`src/rtl/expstate_mbox_pkg.sv`:
```
// Shared constants, helpers and types for the core0 -> core1 expstate mailbox.
package expstate_mbox_pkg;

  localparam int WIDTH_DEF   = 32;
  localparam int DEPTH_DEF   = 4;
  localparam int IRQ_GAP_DEF = 2;

  function automatic int clog2(input int value);
    int r;
    r = 0;
    while ((1 << r) < value) r++;
    return r;
  endfunction

  typedef logic [WIDTH_DEF-1:0] mbox_word_t;

endpackage

```
`src/rtl/expstate_mailbox_fifo.sv`:
```
// Synchronous FIFO with a registered head word; storage itself is never reset.
module mbox_fifo
  import expstate_mbox_pkg::*;
#(
  parameter int WIDTH = WIDTH_DEF,
  parameter int DEPTH = DEPTH_DEF
) (
  input  logic                   i_clk,
  input  logic                   i_rst,
  input  logic                   i_push,
  input  logic                   i_pop,
  input  logic [WIDTH-1:0]       i_din,
  output logic [WIDTH-1:0]       o_head,
  output logic [clog2(DEPTH):0]  o_count,
  output logic [clog2(DEPTH):0]  o_next_count,
  output logic                   o_full,
  output logic                   o_empty
);

  localparam int AW = clog2(DEPTH);
  localparam int CW = AW + 1;

  logic [WIDTH-1:0] r_mem [DEPTH];
  logic [AW-1:0]    r_rd;
  logic [AW-1:0]    r_wr;
  logic [CW-1:0]    r_count;
  logic [WIDTH-1:0] r_head;

  logic             w_pop_eff;
  logic             w_push_eff;
  logic [AW-1:0]    w_rd_next;
  logic [CW-1:0]    w_next_count;

  assign o_full     = (r_count == CW'(DEPTH));
  assign o_empty    = (r_count == '0);
  // A push into a full FIFO is only accepted when a pop frees the slot.
  assign w_pop_eff  = i_pop && !o_empty;
  assign w_push_eff = i_push && (!o_full || w_pop_eff);
  assign w_rd_next  = w_pop_eff ? r_rd + AW'(1) : r_rd;
  assign w_next_count = r_count + CW'(w_push_eff) - CW'(w_pop_eff);

  always_ff @(posedge i_clk) begin
    if (w_push_eff) r_mem[r_wr] <= i_din;
  end

  always_ff @(posedge i_clk or posedge i_rst) begin
    if (i_rst) begin
      r_rd    <= '0;
      r_wr    <= '0;
      r_count <= '0;
      r_head  <= '0;
    end else begin
      if (w_pop_eff)  r_rd <= w_rd_next;
      if (w_push_eff) r_wr <= r_wr + AW'(1);
      r_count <= w_next_count;
      // Head holds its last value once the FIFO drains.
      if (w_next_count != '0)
        r_head <= (w_push_eff && (r_wr == w_rd_next)) ? i_din : r_mem[w_rd_next];
    end
  end

  assign o_head       = r_head;
  assign o_count      = r_count;
  assign o_next_count = w_next_count;

endmodule

```
`src/rtl/expstate_mailbox.sv`:
```
// Captures every change of core0's TIE_EXPSTATE into a FIFO and raises
// BInterrupt06 to core1 while entries are pending, with a post-drain low gap.
module expstate_mailbox
  import expstate_mbox_pkg::*;
#(
  parameter int               WIDTH     = WIDTH_DEF,
  parameter int               DEPTH     = DEPTH_DEF,
  parameter int               IRQ_GAP   = IRQ_GAP_DEF,
  parameter logic [WIDTH-1:0] PREV_INIT = '0
) (
  input  logic                  CLK,
  input  logic                  BReset,
  input  logic [WIDTH-1:0]      TIE_EXPSTATE,
  input  logic                  MboxPop,
  input  logic                  MboxOvfClr,
  output logic [WIDTH-1:0]      MboxData,
  output logic [clog2(DEPTH):0] MboxCount,
  output logic                  MboxOverflow,
  output logic                  BInterrupt06
);

  localparam int CW = clog2(DEPTH) + 1;
  localparam int GW = clog2(IRQ_GAP + 2);

  logic [WIDTH-1:0] r_prev;
  logic             r_ovf;
  logic [GW-1:0]    r_gap;
  logic             r_irq;

  logic             w_push;
  logic             w_pop_eff;
  logic             w_full;
  logic             w_empty;
  logic [CW-1:0]    w_next_count;
  logic [GW-1:0]    w_next_gap;
  logic             w_ovf_set;

  assign w_push    = (TIE_EXPSTATE != r_prev);
  assign w_pop_eff = MboxPop && !w_empty;
  assign w_ovf_set = w_push && w_full && !w_pop_eff;

  mbox_fifo #(
    .WIDTH (WIDTH),
    .DEPTH (DEPTH)
  ) u_fifo (
    .i_clk        (CLK),
    .i_rst        (BReset),
    .i_push       (w_push),
    .i_pop        (MboxPop),
    .i_din        (TIE_EXPSTATE),
    .o_head       (MboxData),
    .o_count      (MboxCount),
    .o_next_count (w_next_count),
    .o_full       (w_full),
    .o_empty      (w_empty)
  );

  // The gap only restarts when the last entry leaves and nothing replaces it.
  always_comb begin
    w_next_gap = r_gap;
    if (w_pop_eff && (MboxCount == CW'(1)) && !w_push)
      w_next_gap = GW'(IRQ_GAP);
    else if (r_gap != '0)
      w_next_gap = r_gap - GW'(1);
  end

  always_ff @(posedge CLK or posedge BReset) begin
    if (BReset) begin
      r_prev <= PREV_INIT;
      r_ovf  <= 1'b0;
      r_gap  <= '0;
      r_irq  <= 1'b0;
    end else begin
      r_prev <= TIE_EXPSTATE;
      if (w_ovf_set)       r_ovf <= 1'b1;
      else if (MboxOvfClr) r_ovf <= 1'b0;
      r_gap <= w_next_gap;
      r_irq <= (w_next_count != '0) && (w_next_gap == '0);
    end
  end

  assign MboxOverflow = r_ovf;
  assign BInterrupt06 = r_irq;

endmodule

```
`config.mk`:
```
export PLATFORM = ihp-sg13g2
export DESIGN_NAME = expstate_mailbox
export DESIGN_NICKNAME = d
export VERILOG_FILES = /design/src/rtl/expstate_mbox_pkg.sv /design/src/rtl/expstate_mailbox_fifo.sv /design/src/rtl/expstate_mailbox.sv
export SDC_FILE = /design/constraint.sdc
export NUM_CORES = 1
export LEC_CHECK = 0
export BUFFER_PORTS_ARGS = -buffer_cell sg13g2_buf_2
export CAP_MARGIN = 20
export CORE_ASPECT_RATIO = 1.5
export CORE_MARGIN = 25
export CORE_UTILIZATION = 30
export CTS_CLUSTER_DIAMETER = 120
export DETAILED_ROUTE_END_ITERATION = 10
export PLACE_DENSITY = 0.45
export SLEW_MARGIN = 15
export SYNTH_ARGS = -nofsm -noshare
export SYNTH_HDL_FRONTEND = slang
export SYNTH_HIERARCHICAL = 1
export SYNTH_SLANG_ARGS = --single-unit
export TNS_END_PERCENT = 100
```
`constraint.sdc`:
```
create_clock -name CLK -period 2.9 [get_ports CLK]
set_input_delay 0.145 -clock CLK [delete_from_list [all_inputs] [get_ports CLK]]
set_output_delay 0.145 -clock CLK [all_outputs]
set_load 0.01 [all_outputs]
```
# ---- After elaboration in Yosys (flattened, before gate mapping)
# Memory sizes are Yosys's and may differ from the RTL's. A register that Yosys moved wholly into a read port is not among the register bits.
# Index checks and enable logic that the tools add are counted.
# W data, S select, Z words.
dict set report op_classes {
  addsub 5
  n_eq_ne 3
  muxes 7
  reduce_logical 17
}
# operator n
set op_table {}
lappend op_table {{$ne A32 B32 Y1} 1}
lappend op_table {{$logic_and A1 B1 Y1} 7}
lappend op_table {{$mux W2} 3}
lappend op_table {{$add A2 B1 Y2 const B} 2}
lappend op_table {{$logic_not A1 Y1} 4}
lappend op_table {{$mux W1} 4}
lappend op_table {{$reduce_bool A2 Y1} 2}
lappend op_table {{$add A3 B1 Y3} 1}
lappend op_table {{$eq A3 B1 Y1 const B} 1}
lappend op_table {{$eq A3 B3 Y1 const B} 1}
lappend op_table {{$logic_not A3 Y1} 1}
lappend op_table {{$reduce_bool A3 Y1} 1}
lappend op_table {{$sub A3 B1 Y3} 1}
lappend op_table {{$logic_not A2 Y1} 1}
lappend op_table {{$sub A2 B1 Y2 const B} 1}
lappend op_table {{$logic_or A1 B1 Y1} 1}
dict set report word_totals {
  regBits 43
  mem_bits_rw 128
  output_inout_bits 37
  word_cells 40
  memories 1
}
# name depth width read_ports rd_ports_with_merged_regs write_ports line_no
set memory_table {}
lappend memory_table {u_fifo.r_mem 4 32 1 1 1 expstate_mailbox_fifo.sv:23} ;# logic [WIDTH-1:0] r_mem [DEPTH];

# ---- Longest topological paths before layout
# Gate-level depths: netlist (run 1).
dict set report depth {
  depth_word 9
  ltp_mapped 12
  mapped_depth_nobuf 11
}

# ---- Cells and area by module
# Netlist (run 1), hierarchy kept.
# module n_inst cells_each area_each_um2 seq_area_each_um2
set by_module_without_submodules {}
lappend by_module_without_submodules {mbox_fifo 1 956 16673.1 8181.1}
lappend by_module_without_submodules {expstate_mailbox 1 92 2469.4 1763.6}

# ---- Worst setup path after synthesis (run 1)
# Ideal clock, no wire load.
dict set report synth_timing {
  kind {reg-to-reg}
  startpoint {register r_prev[24]}
  endpoint {register u_fifo.r_head[0] (netlist: u_fifo/o_head[0]), read port of u_fifo.r_mem}
  setup_ns 0.127
  arrival_ns 1.425
  required_time_ns 2.773
  path_slack_ns 1.349
  path_stages_with_launch 13
  n_path_buf 3
  period_less_slack_ns 1.551
  cell_sequence {dfrbpq_1 -> xor2_1 -> nor4_1 -> nand4_1 -> or2_1 -> buf_8 -> nor2_1 -> nor2b_1 -> a21o_1 -> buf_2 -> buf_2 -> a22oi_1 -> o21ai_1}
}
dict set report synth_between {
  elab_chain_cells 5
}
# item line_no
set synth_lines {}
lappend synth_lines {{from (decl)} expstate_mailbox.sv:25} ;# logic [WIDTH-1:0] r_prev;
lappend synth_lines {{from (signal assigned)} expstate_mailbox.sv:69} ;# r_prev <= PREV_INIT;
lappend synth_lines {{from (signal assigned)} expstate_mailbox.sv:74} ;# r_prev <= TIE_EXPSTATE;
lappend synth_lines {{$ne A32 B32 Y1} expstate_mailbox.sv:38} ;# assign w_push = (TIE_EXPSTATE != r_prev);
lappend synth_lines {{net w_push} expstate_mailbox.sv:30} ;# logic w_push;
lappend synth_lines {{$logic_and A1 B1 Y1} expstate_mailbox_fifo.sv:38} ;# assign w_push_eff = i_push && (!o_full || w_pop_eff);
lappend synth_lines {{$add A3 B1 Y3} expstate_mailbox_fifo.sv:40} ;# assign w_next_count = r_count + CW'(w_push_eff) - CW'(w_pop_eff);
lappend synth_lines {{$sub A3 B1 Y3} expstate_mailbox_fifo.sv:40}
lappend synth_lines {{$reduce_bool A3 Y1} expstate_mailbox_fifo.sv:57} ;# if (w_next_count != '0)
lappend synth_lines {{to (decl)} expstate_mailbox_fifo.sv:27} ;# logic [WIDTH-1:0] r_head;
# The timed path passes the listed nets, and every way through them passes these cells.
# A chain may end at the register's enable or synchronous reset.

# ---- Worst setup path in the final report (run 1)
dict set report layout_timing {
  startpoint {input TIE_EXPSTATE[11]}
  endpoint {register u_fifo.r_head[2] (netlist: u_fifo/o_head[2]), read port of u_fifo.r_mem}
}
dict set report layout_between {
  elab_chain_cells 5
}
# item line_no
set layout_lines {}
lappend layout_lines {{from (decl)} expstate_mailbox.sv:13} ;# input logic [WIDTH-1:0] TIE_EXPSTATE,
lappend layout_lines {{$ne A32 B32 Y1} expstate_mailbox.sv:38}
lappend layout_lines {{net w_push} expstate_mailbox.sv:30}
lappend layout_lines {{$logic_and A1 B1 Y1} expstate_mailbox_fifo.sv:38}
lappend layout_lines {{$add A3 B1 Y3} expstate_mailbox_fifo.sv:40}
lappend layout_lines {{$sub A3 B1 Y3} expstate_mailbox_fifo.sv:40}
lappend layout_lines {{$reduce_bool A3 Y1} expstate_mailbox_fifo.sv:57}
# The timed path passes the listed nets, and every way through them passes these cells.

==> impl_metrics.ini, run 1 <==
[run_status]
status = finished, final reports clean

[routing]
vias = 8082
metal2_length_um = 23500
highest_layer = Metal4
finalWirelength_um = 42800
drtIter0Drc = 366
vias_per_cell = 6.10
ant_nets = 0
routedWlPerCell_um = 32.3
firstDrtPassIters = 5
route.metal3.wl_um = 18500
drcViolationCount = 0
metal4_wirelength_um = 747

[floorplan]
core_sq_um = 62900
die_w_um = 256
tapCellCount = 0
io_pins = 73
fp.dieArea_sq_um = 92100
start_util_pct = 30.4
rows = 81
die_h_um = 359

[critical_path]
rr_worst_depth = 12
startpoint = TIE_EXPSTATE[11]
cp_cell_sequence = dlygate4sd3_1 > buf_2 > xor2_1 > nor4_1 > nand4_1 > or2_1 > buf_1 > inv_1 > a21oi_2 > a221oi_1 > o21ai_1 > buf_1 > buf_1 > o21ai_1
required_ns = 3.02
path_common_cell = buf_1
r2r_start = r_prev[19]
r2r_slack_ns = 0.64
crit_arrival_ns = 2.61
crit_path_end = u_fifo/o_head[2]
reg2reg_to = u_fifo/o_head[2]
path_class = in2reg
critical_path.slowest_cell = dlygate4sd3_1
cp-start-kind = input pin
cpPeakStageDelay_ns = 0.36
path_max_fanout = 8
cp-end-kind = flop
path_depth = 14
critical_path_buf_inv_count = 6
path_delay_family = buffers and inverters

[grt]
grt_max_degree = 9
antenna_found_initial = 0
grt_overflow_total = 0
grt_pass1_wl_um = 63900
first_global_vias = 8349
track_usage_pct = 6.17

[synthesis]
synth.largest_area_cell = dfrbpq_1
netlist_instances = 1048
ys_seq_area_share_pct = 52.0
synth_ff_type = dfrbpq_1
yosysWarnings = 4
synth_area_sq_um = 19100
ys_top_cells_by_area = dfrbpq_1, mux2_1, nand2_1, a21oi_1, xor2_1
synth_common_cells = nand2_1, dfrbpq_1, a21oi_1
synth.distinct_cells = 36
syn-mean-instance-area_sq_um = 18.3
yosysMostFrequentCell = nand2_1
ys_ff_latch = 203
synth_top_area_share_pct = 52.0

[sta]
slew_headroom_pct = 75.0
finClkSkew_ns = 0.00795
fin_tns_setup_ns = 0
fin_crit_sh_pct = 85.7
hold_violations = 0
final-max-slew-violation-count = 0
clock.fmax_ghz = 0.402
setup_viol = 0
tightest_slew_ns = 0.627
rsz0062_at_grt = no
drv_fanout = 0
period_needed_ns = 2.49

[clocking]
cts_root_buf = buf_16
insertion_delay_ns = 0.26
cts-hold-fix-buffers = 2
cts_tree = done
numCtsBuffers = 31
clock_sinks = 203
cts_resized = 0
cts_max_level = 2
clk_pin_slew_ns = 0.03
clockBufferDepth = 3
cts_setup_buffers = 0

[place]
place_area_sq_um = 20500
dp_hpwl_um = 32400
portBuffers = 72
placed_cells_incl_taps = 1289
gp_congestion = 0.489

[cells_and_area]
syn2layout_area_growth_pct = 15.2
final_cells = 1326
multi_input_area_sq_um = 7980
seq_area_sq_um = 9940
drive_gt1_share_pct = 9.05
diodes = 0
fin_area_sq_um = 22100
fin_util_pct = 35.1
n_fill_cell = 4042
final_nets = 1361

[power]
ir_drop_mv = 11.4
fin_total_pwr_mw = 12.6
leakage_nw = 2660
power.density_nw_per_um2 = 570

[worst_hold_path]
hold_class = in2reg
hp-start = TIE_EXPSTATE[2]

[job]
drv_cap = 0
==> state kept, by name, summed over array words and instances, names as in the netlist <==
signal and cells:
u_fifo/r_rd 2, u_fifo/o_head 32, MboxOverflow 1, u_fifo/r_mem 128, r_prev 32, u_fifo/o_count 3, BInterrupt06 1, u_fifo/r_wr 2
r_gap 2
==> cell type report <==
cell class | instances | share of cell area, %
flip-flops and latches | 203 | 45.1
inverters | 8 | 0.255
tie cells | 128 | 4.21
clock buffers | 34 | 6.99
multi-input cells | 756 | 36.2
repair buffers | 197 | 7.24
==> per-stage QoR <==
step	setup WS, ns	hold WS [ns]
final	0.415	0.0395
after global routing	0.137	0.00234
after CTS	0.384	0.0000623
after detailed placement	0.414	0.250
after global placement	0.418	0.246
after floorplan	1.35	0.177
==> cells in the final DEF (no fill, tap or decap), types with 7 or more instances in the layout <==
cell      instances
mux2_1          128
o21ai_1          34
buf_2            77
dfrbpq_1        203
nand2_1         261
and2_1           36
a22oi_1          34
nor2_1            8
buf_16           34
nor4_1           40
inv_1             7
tiehi           128
buf_1           117
xor2_1           34
a21oi_1         133
nor2b_1           9
==> per-layer routing <==
layer   GRT usage [%]  vias to the layer above
Metal5              0                        -
Metal4         0.0284                        0
Metal3           9.53                      137
Metal2           15.8                     3746
Metal1              -                     4199
==> worst min path at each step <==
stage                             to  slack, ns  cells past startpoint
after floorplan            r_prev[0]       0.18                      0
after global placement      r_gap[0]       0.25                      1
after detailed placement    r_gap[0]       0.25                      1
after CTS                 r_prev[11]    0.00006                      1
after global routing       r_prev[5]      0.002                      1
final                      r_prev[2]       0.04                      1
==> power by group <==
group	internal, mW	switching, mW
sequential	5.51	0.596
combinational	1.81	2.07
clock	1.70	0.877
total	9.03	3.54
==> logic make-up (layout without fill, tap and decap cells) <==
family                    count (synthesis)  after routing  share of synthesized area (%)
xor gates and xnor gates                 40             40                           3.03
AOI/OAI and AO/OA                       208            208                           10.3
other                                     1            128                         0.0379
and+or+nand+nor                         380            380                           16.2
DFF                                     203            203                           52.0
buffers and inverters                    88            239                           6.31
muxes                                   128            128                           12.1
(Power assumes the default switching activity.)
==> run 2: changes to the inputs <==
- ABC_AREA: not set -> 0
- CORE_UTILIZATION: 30 -> 35
- PLACE_DENSITY: 0.45 -> 0.51
==> impl_metrics.ini, run 2 (synthesis results as in run 1) <==
[clocking]
clock_sinks = 203
clockBufferDepth = 3
cts-hold-fix-buffers = 0
cts_resized = 0
cts_max_level = 2
insertion_delay_ns = 0.25
clk_pin_slew_ns = 0.03
cts_tree = done
cts_root_buf = buf_16
numCtsBuffers = 31
cts_setup_buffers = 0

[routing]
vias = 8184
routedWlPerCell_um = 31.8
finalWirelength_um = 42200
ant_nets = 0
route.metal3.wl_um = 17900
highest_layer = Metal4
drtIter0Drc = 406
drcViolationCount = 0
metal4_wirelength_um = 984
metal2_length_um = 23300
firstDrtPassIters = 4
vias_per_cell = 6.18

[place]
portBuffers = 72
gp_congestion = 0.485
dp_hpwl_um = 31800

[grt]
antenna_found_initial = 0
first_global_vias = 8487
grt_max_degree = 9
grt_overflow_total = 0
track_usage_pct = 6.92
grt_pass1_wl_um = 63800

[floorplan]
die_h_um = 336
die_w_um = 241
tapCellCount = 0
rows = 75
fp.dieArea_sq_um = 81100
io_pins = 73
core_sq_um = 53900
start_util_pct = 35.5

[sta]
rsz0062_at_grt = no
fin_crit_sh_pct = 83.0
tightest_slew_ns = 0.729
period_needed_ns = 2.41
hold_violations = 0
finClkSkew_ns = 0.00540
slew_headroom_pct = 70.9
setup_viol = 0
final-max-slew-violation-count = 0
drv_fanout = 0
clock.fmax_ghz = 0.415
fin_tns_setup_ns = 0

[cells_and_area]
layout_common_cells = nand2_1, dfrbpq_1, a21oi_1, mux2_1, tiehi
largest_reg_flops = 128
final_nets = 1360
syn2layout_area_growth_pct = 15.5
n_fill_cell = 3316
diodes = 0
final_common_cell = nand2_1
drive_gt1_share_pct = 10.3
top_register = u_fifo/r_mem

[critical_path]
cp-start-kind = input pin
cp-end-kind = flop
required_ns = 3.02
path_class = in2reg
path_max_fanout = 8
crit_arrival_ns = 2.53

[power]
fin_total_pwr_mw = 12.6
power.density_nw_per_um2 = 572
leakage_nw = 2100
ir_drop_mv = 7.04

[run_status]
status = finished, final reports clean

[worst_hold_path]
hold_class = in2reg

[job]
drv_cap = 0
-- run 2: cell count changes in the layout (fill, tap and decap cells not counted) --
cell | previous run | this run
buf_1 | 117 | 102
buf_2 | 77 | 87
buf_4 | 0 | 4
buf_8 | 0 | 2
dlygate4sd3_1 | 3 | 1
-- run 2: stage by stage --
stage / setup slack, ns / instance area (sq um) / util (%) / hold slack (ns) / instances
3_3_place_gp: 0.494 / 20500 / 38.1 / 0.246 / 1290
2_1_floorplan: 1.35 / 20100 / - / 0.177 / 1175
4_1_cts: 0.535 / 22100 / 41.0 / 0.00133 / 1324
3_5_place_dp: 0.436 / 20500 / 38.1 / 0.248 / 1290
5_1_grt: 0.280 / 22100 / 41.0 / 0.00108 / 1325
6_report: 0.492 / 22100 / 41.0 / 0.0355 / 1325
-- run 2: final timing paths --
check                            startpoint           endpoint  slack, ns  cells after the start
max                        TIE_EXPSTATE[11]   u_fifo/o_head[8]       0.49                     15
min reg2reg                        r_gap[0]           r_gap[0]       0.25                      1
max in group asynchronous            BReset  u_fifo/o_head[26]       1.95                      4
min                         TIE_EXPSTATE[2]          r_prev[2]       0.04                      1
min in group asynchronous            BReset          r_prev[4]       0.21                      2
max reg2reg                       r_prev[5]   u_fifo/o_head[8]       0.62                     14
-- run 2: layout make-up --
class	count	area [sq um]	share of cell area (%)
multi-input combinational	756	7980	36.1
inverter	8	56.2	0.254
tie	128	929	4.20
timing repair buffer	196	1650	7.47
clock buffer	34	1540	6.98
sequential	203	9940	45.0
-- run 2: per-layer routing --
layer / vias to the layer above / track usage (%)
Metal5: - / 0
Metal4: 0 / 0.113
Metal3: 159 / 10.4
Metal2: 3823 / 17.9
Metal1: 4202 / -
-- run 2: power breakdown --
part | internal (mW) | switching, mW
Sequential | 5.51 | 0.576
Clock | 1.70 | 0.865
Combinational | 1.86 | 2.13
Total | 9.08 | 3.57
-- run 2: critical path: stages --
cell and delay [ns]:
dlygate4sd3_1 0.36, buf_2 0.11, xor2_1 0.11, nor4_1 0.32, nand4_1 0.18, buf_1 0.13, or2_1 0.17, buf_1 0.13
nor2_1 0.10, nor2b_1 0.14, a221oi_1 0.09, o21ai_1 0.08, buf_2 0.16, buf_1 0.21, o21ai_1 0.10
==> run 3: changes to the inputs <==
- ABC_AREA: 0 -> 1
- PLACE_DENSITY: 0.51 -> 0.53
- clock period: 2.9 -> 2 ns (I/O delays scaled with it)
==> impl_metrics.ini, run 3 <==
[synthesis]
synth_common_cells = nand2_1, dfrbpq_1, nand3_1
ys_seq_area_share_pct = 55.0
synth_ff_type = dfrbpq_1
synth_top_area_share_pct = 55.0
ys_top_cells_by_area = dfrbpq_1, nand2_1, nand3_1, o21ai_1, nand3b_1
syn-mean-instance-area_sq_um = 16.1
synth_area_sq_um = 18100
yosysWarnings = 4
synth.largest_area_cell = dfrbpq_1
yosysMostFrequentCell = nand2_1
netlist_instances = 1123
ys_ff_latch = 203
synth.distinct_cells = 25

[critical_path]
startpoint = TIE_EXPSTATE[1]
path_max_fanout = 8
rr_worst_depth = 14
cp-start-kind = input pin
reg2reg_to = u_fifo/o_head[10]
crit_arrival_ns = 2.07
path_class = in2reg
r2r_start = r_prev[15]
cp-end-kind = flop
required_ns = 2.19
r2r_slack_ns = 0.22

[routing]
routedWlPerCell_um = 26.2
metal4_wirelength_um = 374
vias_per_cell = 5.51
metal2_length_um = 20700
ant_nets = 0
finalWirelength_um = 38100
vias = 7996
drtIter0Drc = 323
firstDrtPassIters = 4
highest_layer = Metal4
drcViolationCount = 0
route.metal3.wl_um = 17000

[grt]
first_global_vias = 8307
grt_max_degree = 9
antenna_found_initial = 0
grt_overflow_total = 0
grt_pass1_wl_um = 57900
track_usage_pct = 6.55

[sta]
slew_headroom_pct = 88.2
fin_crit_sh_pct = 93.7
hold_slack_ns = 0.0748
period_needed_ns = 1.87
setup_viol = 0
finClkSkew_ns = 0.00631
final-max-slew-violation-count = 0
fin_tns_setup_ns = 0
hold_violations = 0
clock.fmax_ghz = 0.534
tightest_slew_ns = 0.296
drv_fanout = 0

[cells_and_area]
syn2layout_area_growth_pct = 22.0
diodes = 0
drive_gt1_share_pct = 11.7
multi_input_area_sq_um = 7140
layout_common_cells = nand2_1, dfrbpq_1, nand3_1, o21ai_1, tiehi
top_register = u_fifo/r_mem
largest_reg_flops = 128
final_nets = 1487
final_cells = 1452
seq_area_sq_um = 9940
fin_util_pct = 43.2
final_common_cell = nand2_1
n_fill_cell = 3187

[power]
seq_power_share_pct = 44.8
power.density_nw_per_um2 = 856
leakage_nw = 1920
fin_total_pwr_mw = 18.9
p_switching_mw = 5.89
p_comb_share_pct = 36.7
intPower_mw = 13.0
swShare_pct = 31.2
ir_drop_mv = 17.1
clkPwrFrac_pct = 18.5

[floorplan]
rows = 73
core_sq_um = 51000
die_w_um = 236
io_pins = 73
fp.dieArea_sq_um = 77300
start_util_pct = 35.4
tapCellCount = 0
die_h_um = 328

[run_status]
status = finished, final reports clean

[place]
dp_hpwl_um = 29800
gp_congestion = 0.505
portBuffers = 72
placed_cells_incl_taps = 1383

[worst_hold_path]
hold_class = in2async

[job]
drv_cap = 0

[clocking]
cts_tree = done
clock_sinks = 203
insertion_delay_ns = 0.31
clockBufferDepth = 3
clk_pin_slew_ns = 0.03
numCtsBuffers = 31
cts_max_level = 2
cts_root_buf = buf_8
## run 3: area by class of cell
cell class                 count  share of cell area, %
clock buffer                  34                   6.50
inverter                      45                   1.12
multi-input combinational    793                   32.4
sequential                   203                   45.1
tie                          128                   4.21
timing repair buffer         249                   10.7
## run 3: worst max path at each step
stage                             end  slack [ns]
finish              u_fifo/o_head[10]        0.13
detailed placement   u_fifo/o_head[6]        0.05
floorplan                BInterrupt06        0.44
CTS                  u_fifo/o_head[8]       0.001
global route        u_fifo/o_head[31]       -0.02
global placement     u_fifo/o_head[8]        0.05
## run 3: cells by family after synthesis
kind of cell | synth area share (%)
DFF | 55.0
xor gates and xnor gates | 3.05
other | 0.0401
and+or+nand+nor | 29.8
AOI/OAI and AO/OA | 6.50
buffers and inverters | 5.63
## run 3: power groups by stage
stage / combinational (mW) / clock [mW] / sequential, mW
6_report: 6.94 / 3.49 / 8.45
3_3_place_gp: 6.83 / 0 / 8.49
5_1_grt: 7.86 / 3.68 / 8.58
3_5_place_dp: 6.90 / 0 / 8.50
4_1_cts: 6.95 / 3.53 / 8.47
2_1_floorplan: 4.74 / 0 / 8.43
## run 3: metal layers
layer | GRT usage [%] | vias to the layer above
Metal5 | 0 | -
Metal4 | 0 | 0
Metal3 | 10.5 | 79
Metal2 | 16.2 | 3556
Metal1 | - | 4361
## run 3: per-stage QoR
stage	cell area (sq um)	setup slack, ns
floorplan	19000	0.443
global placement	20000	0.0537
detailed placement	20000	0.0505
CTS	22000	0.00147
global route	22100	-0.0164
finish	22100	0.126
## run 3: repair_timing
action                                  CTS  global route
hold buffers                             33             0
setup buffers                             0             2
resized for setup                         0            16
hold endpoints to repair                 33             0
endpoints found under the setup margin    0            83
## run 3: worst max-delay path, stage by stage
cell	delay [ns]
dlygate4sd3_1	0.36
buf_2	0.11
xnor2_1	0.16
nand2_1	0.08
nor2_1	0.08
nand2_2	0.08
nor2_2	0.07
nand2_2	0.10
nand2b_1	0.12
xnor2_1	0.12
xor2_1	0.20
nor2_2	0.11
nand2_2	0.06
buf_2	0.19
nand2_2	0.08
nand2_1	0.04
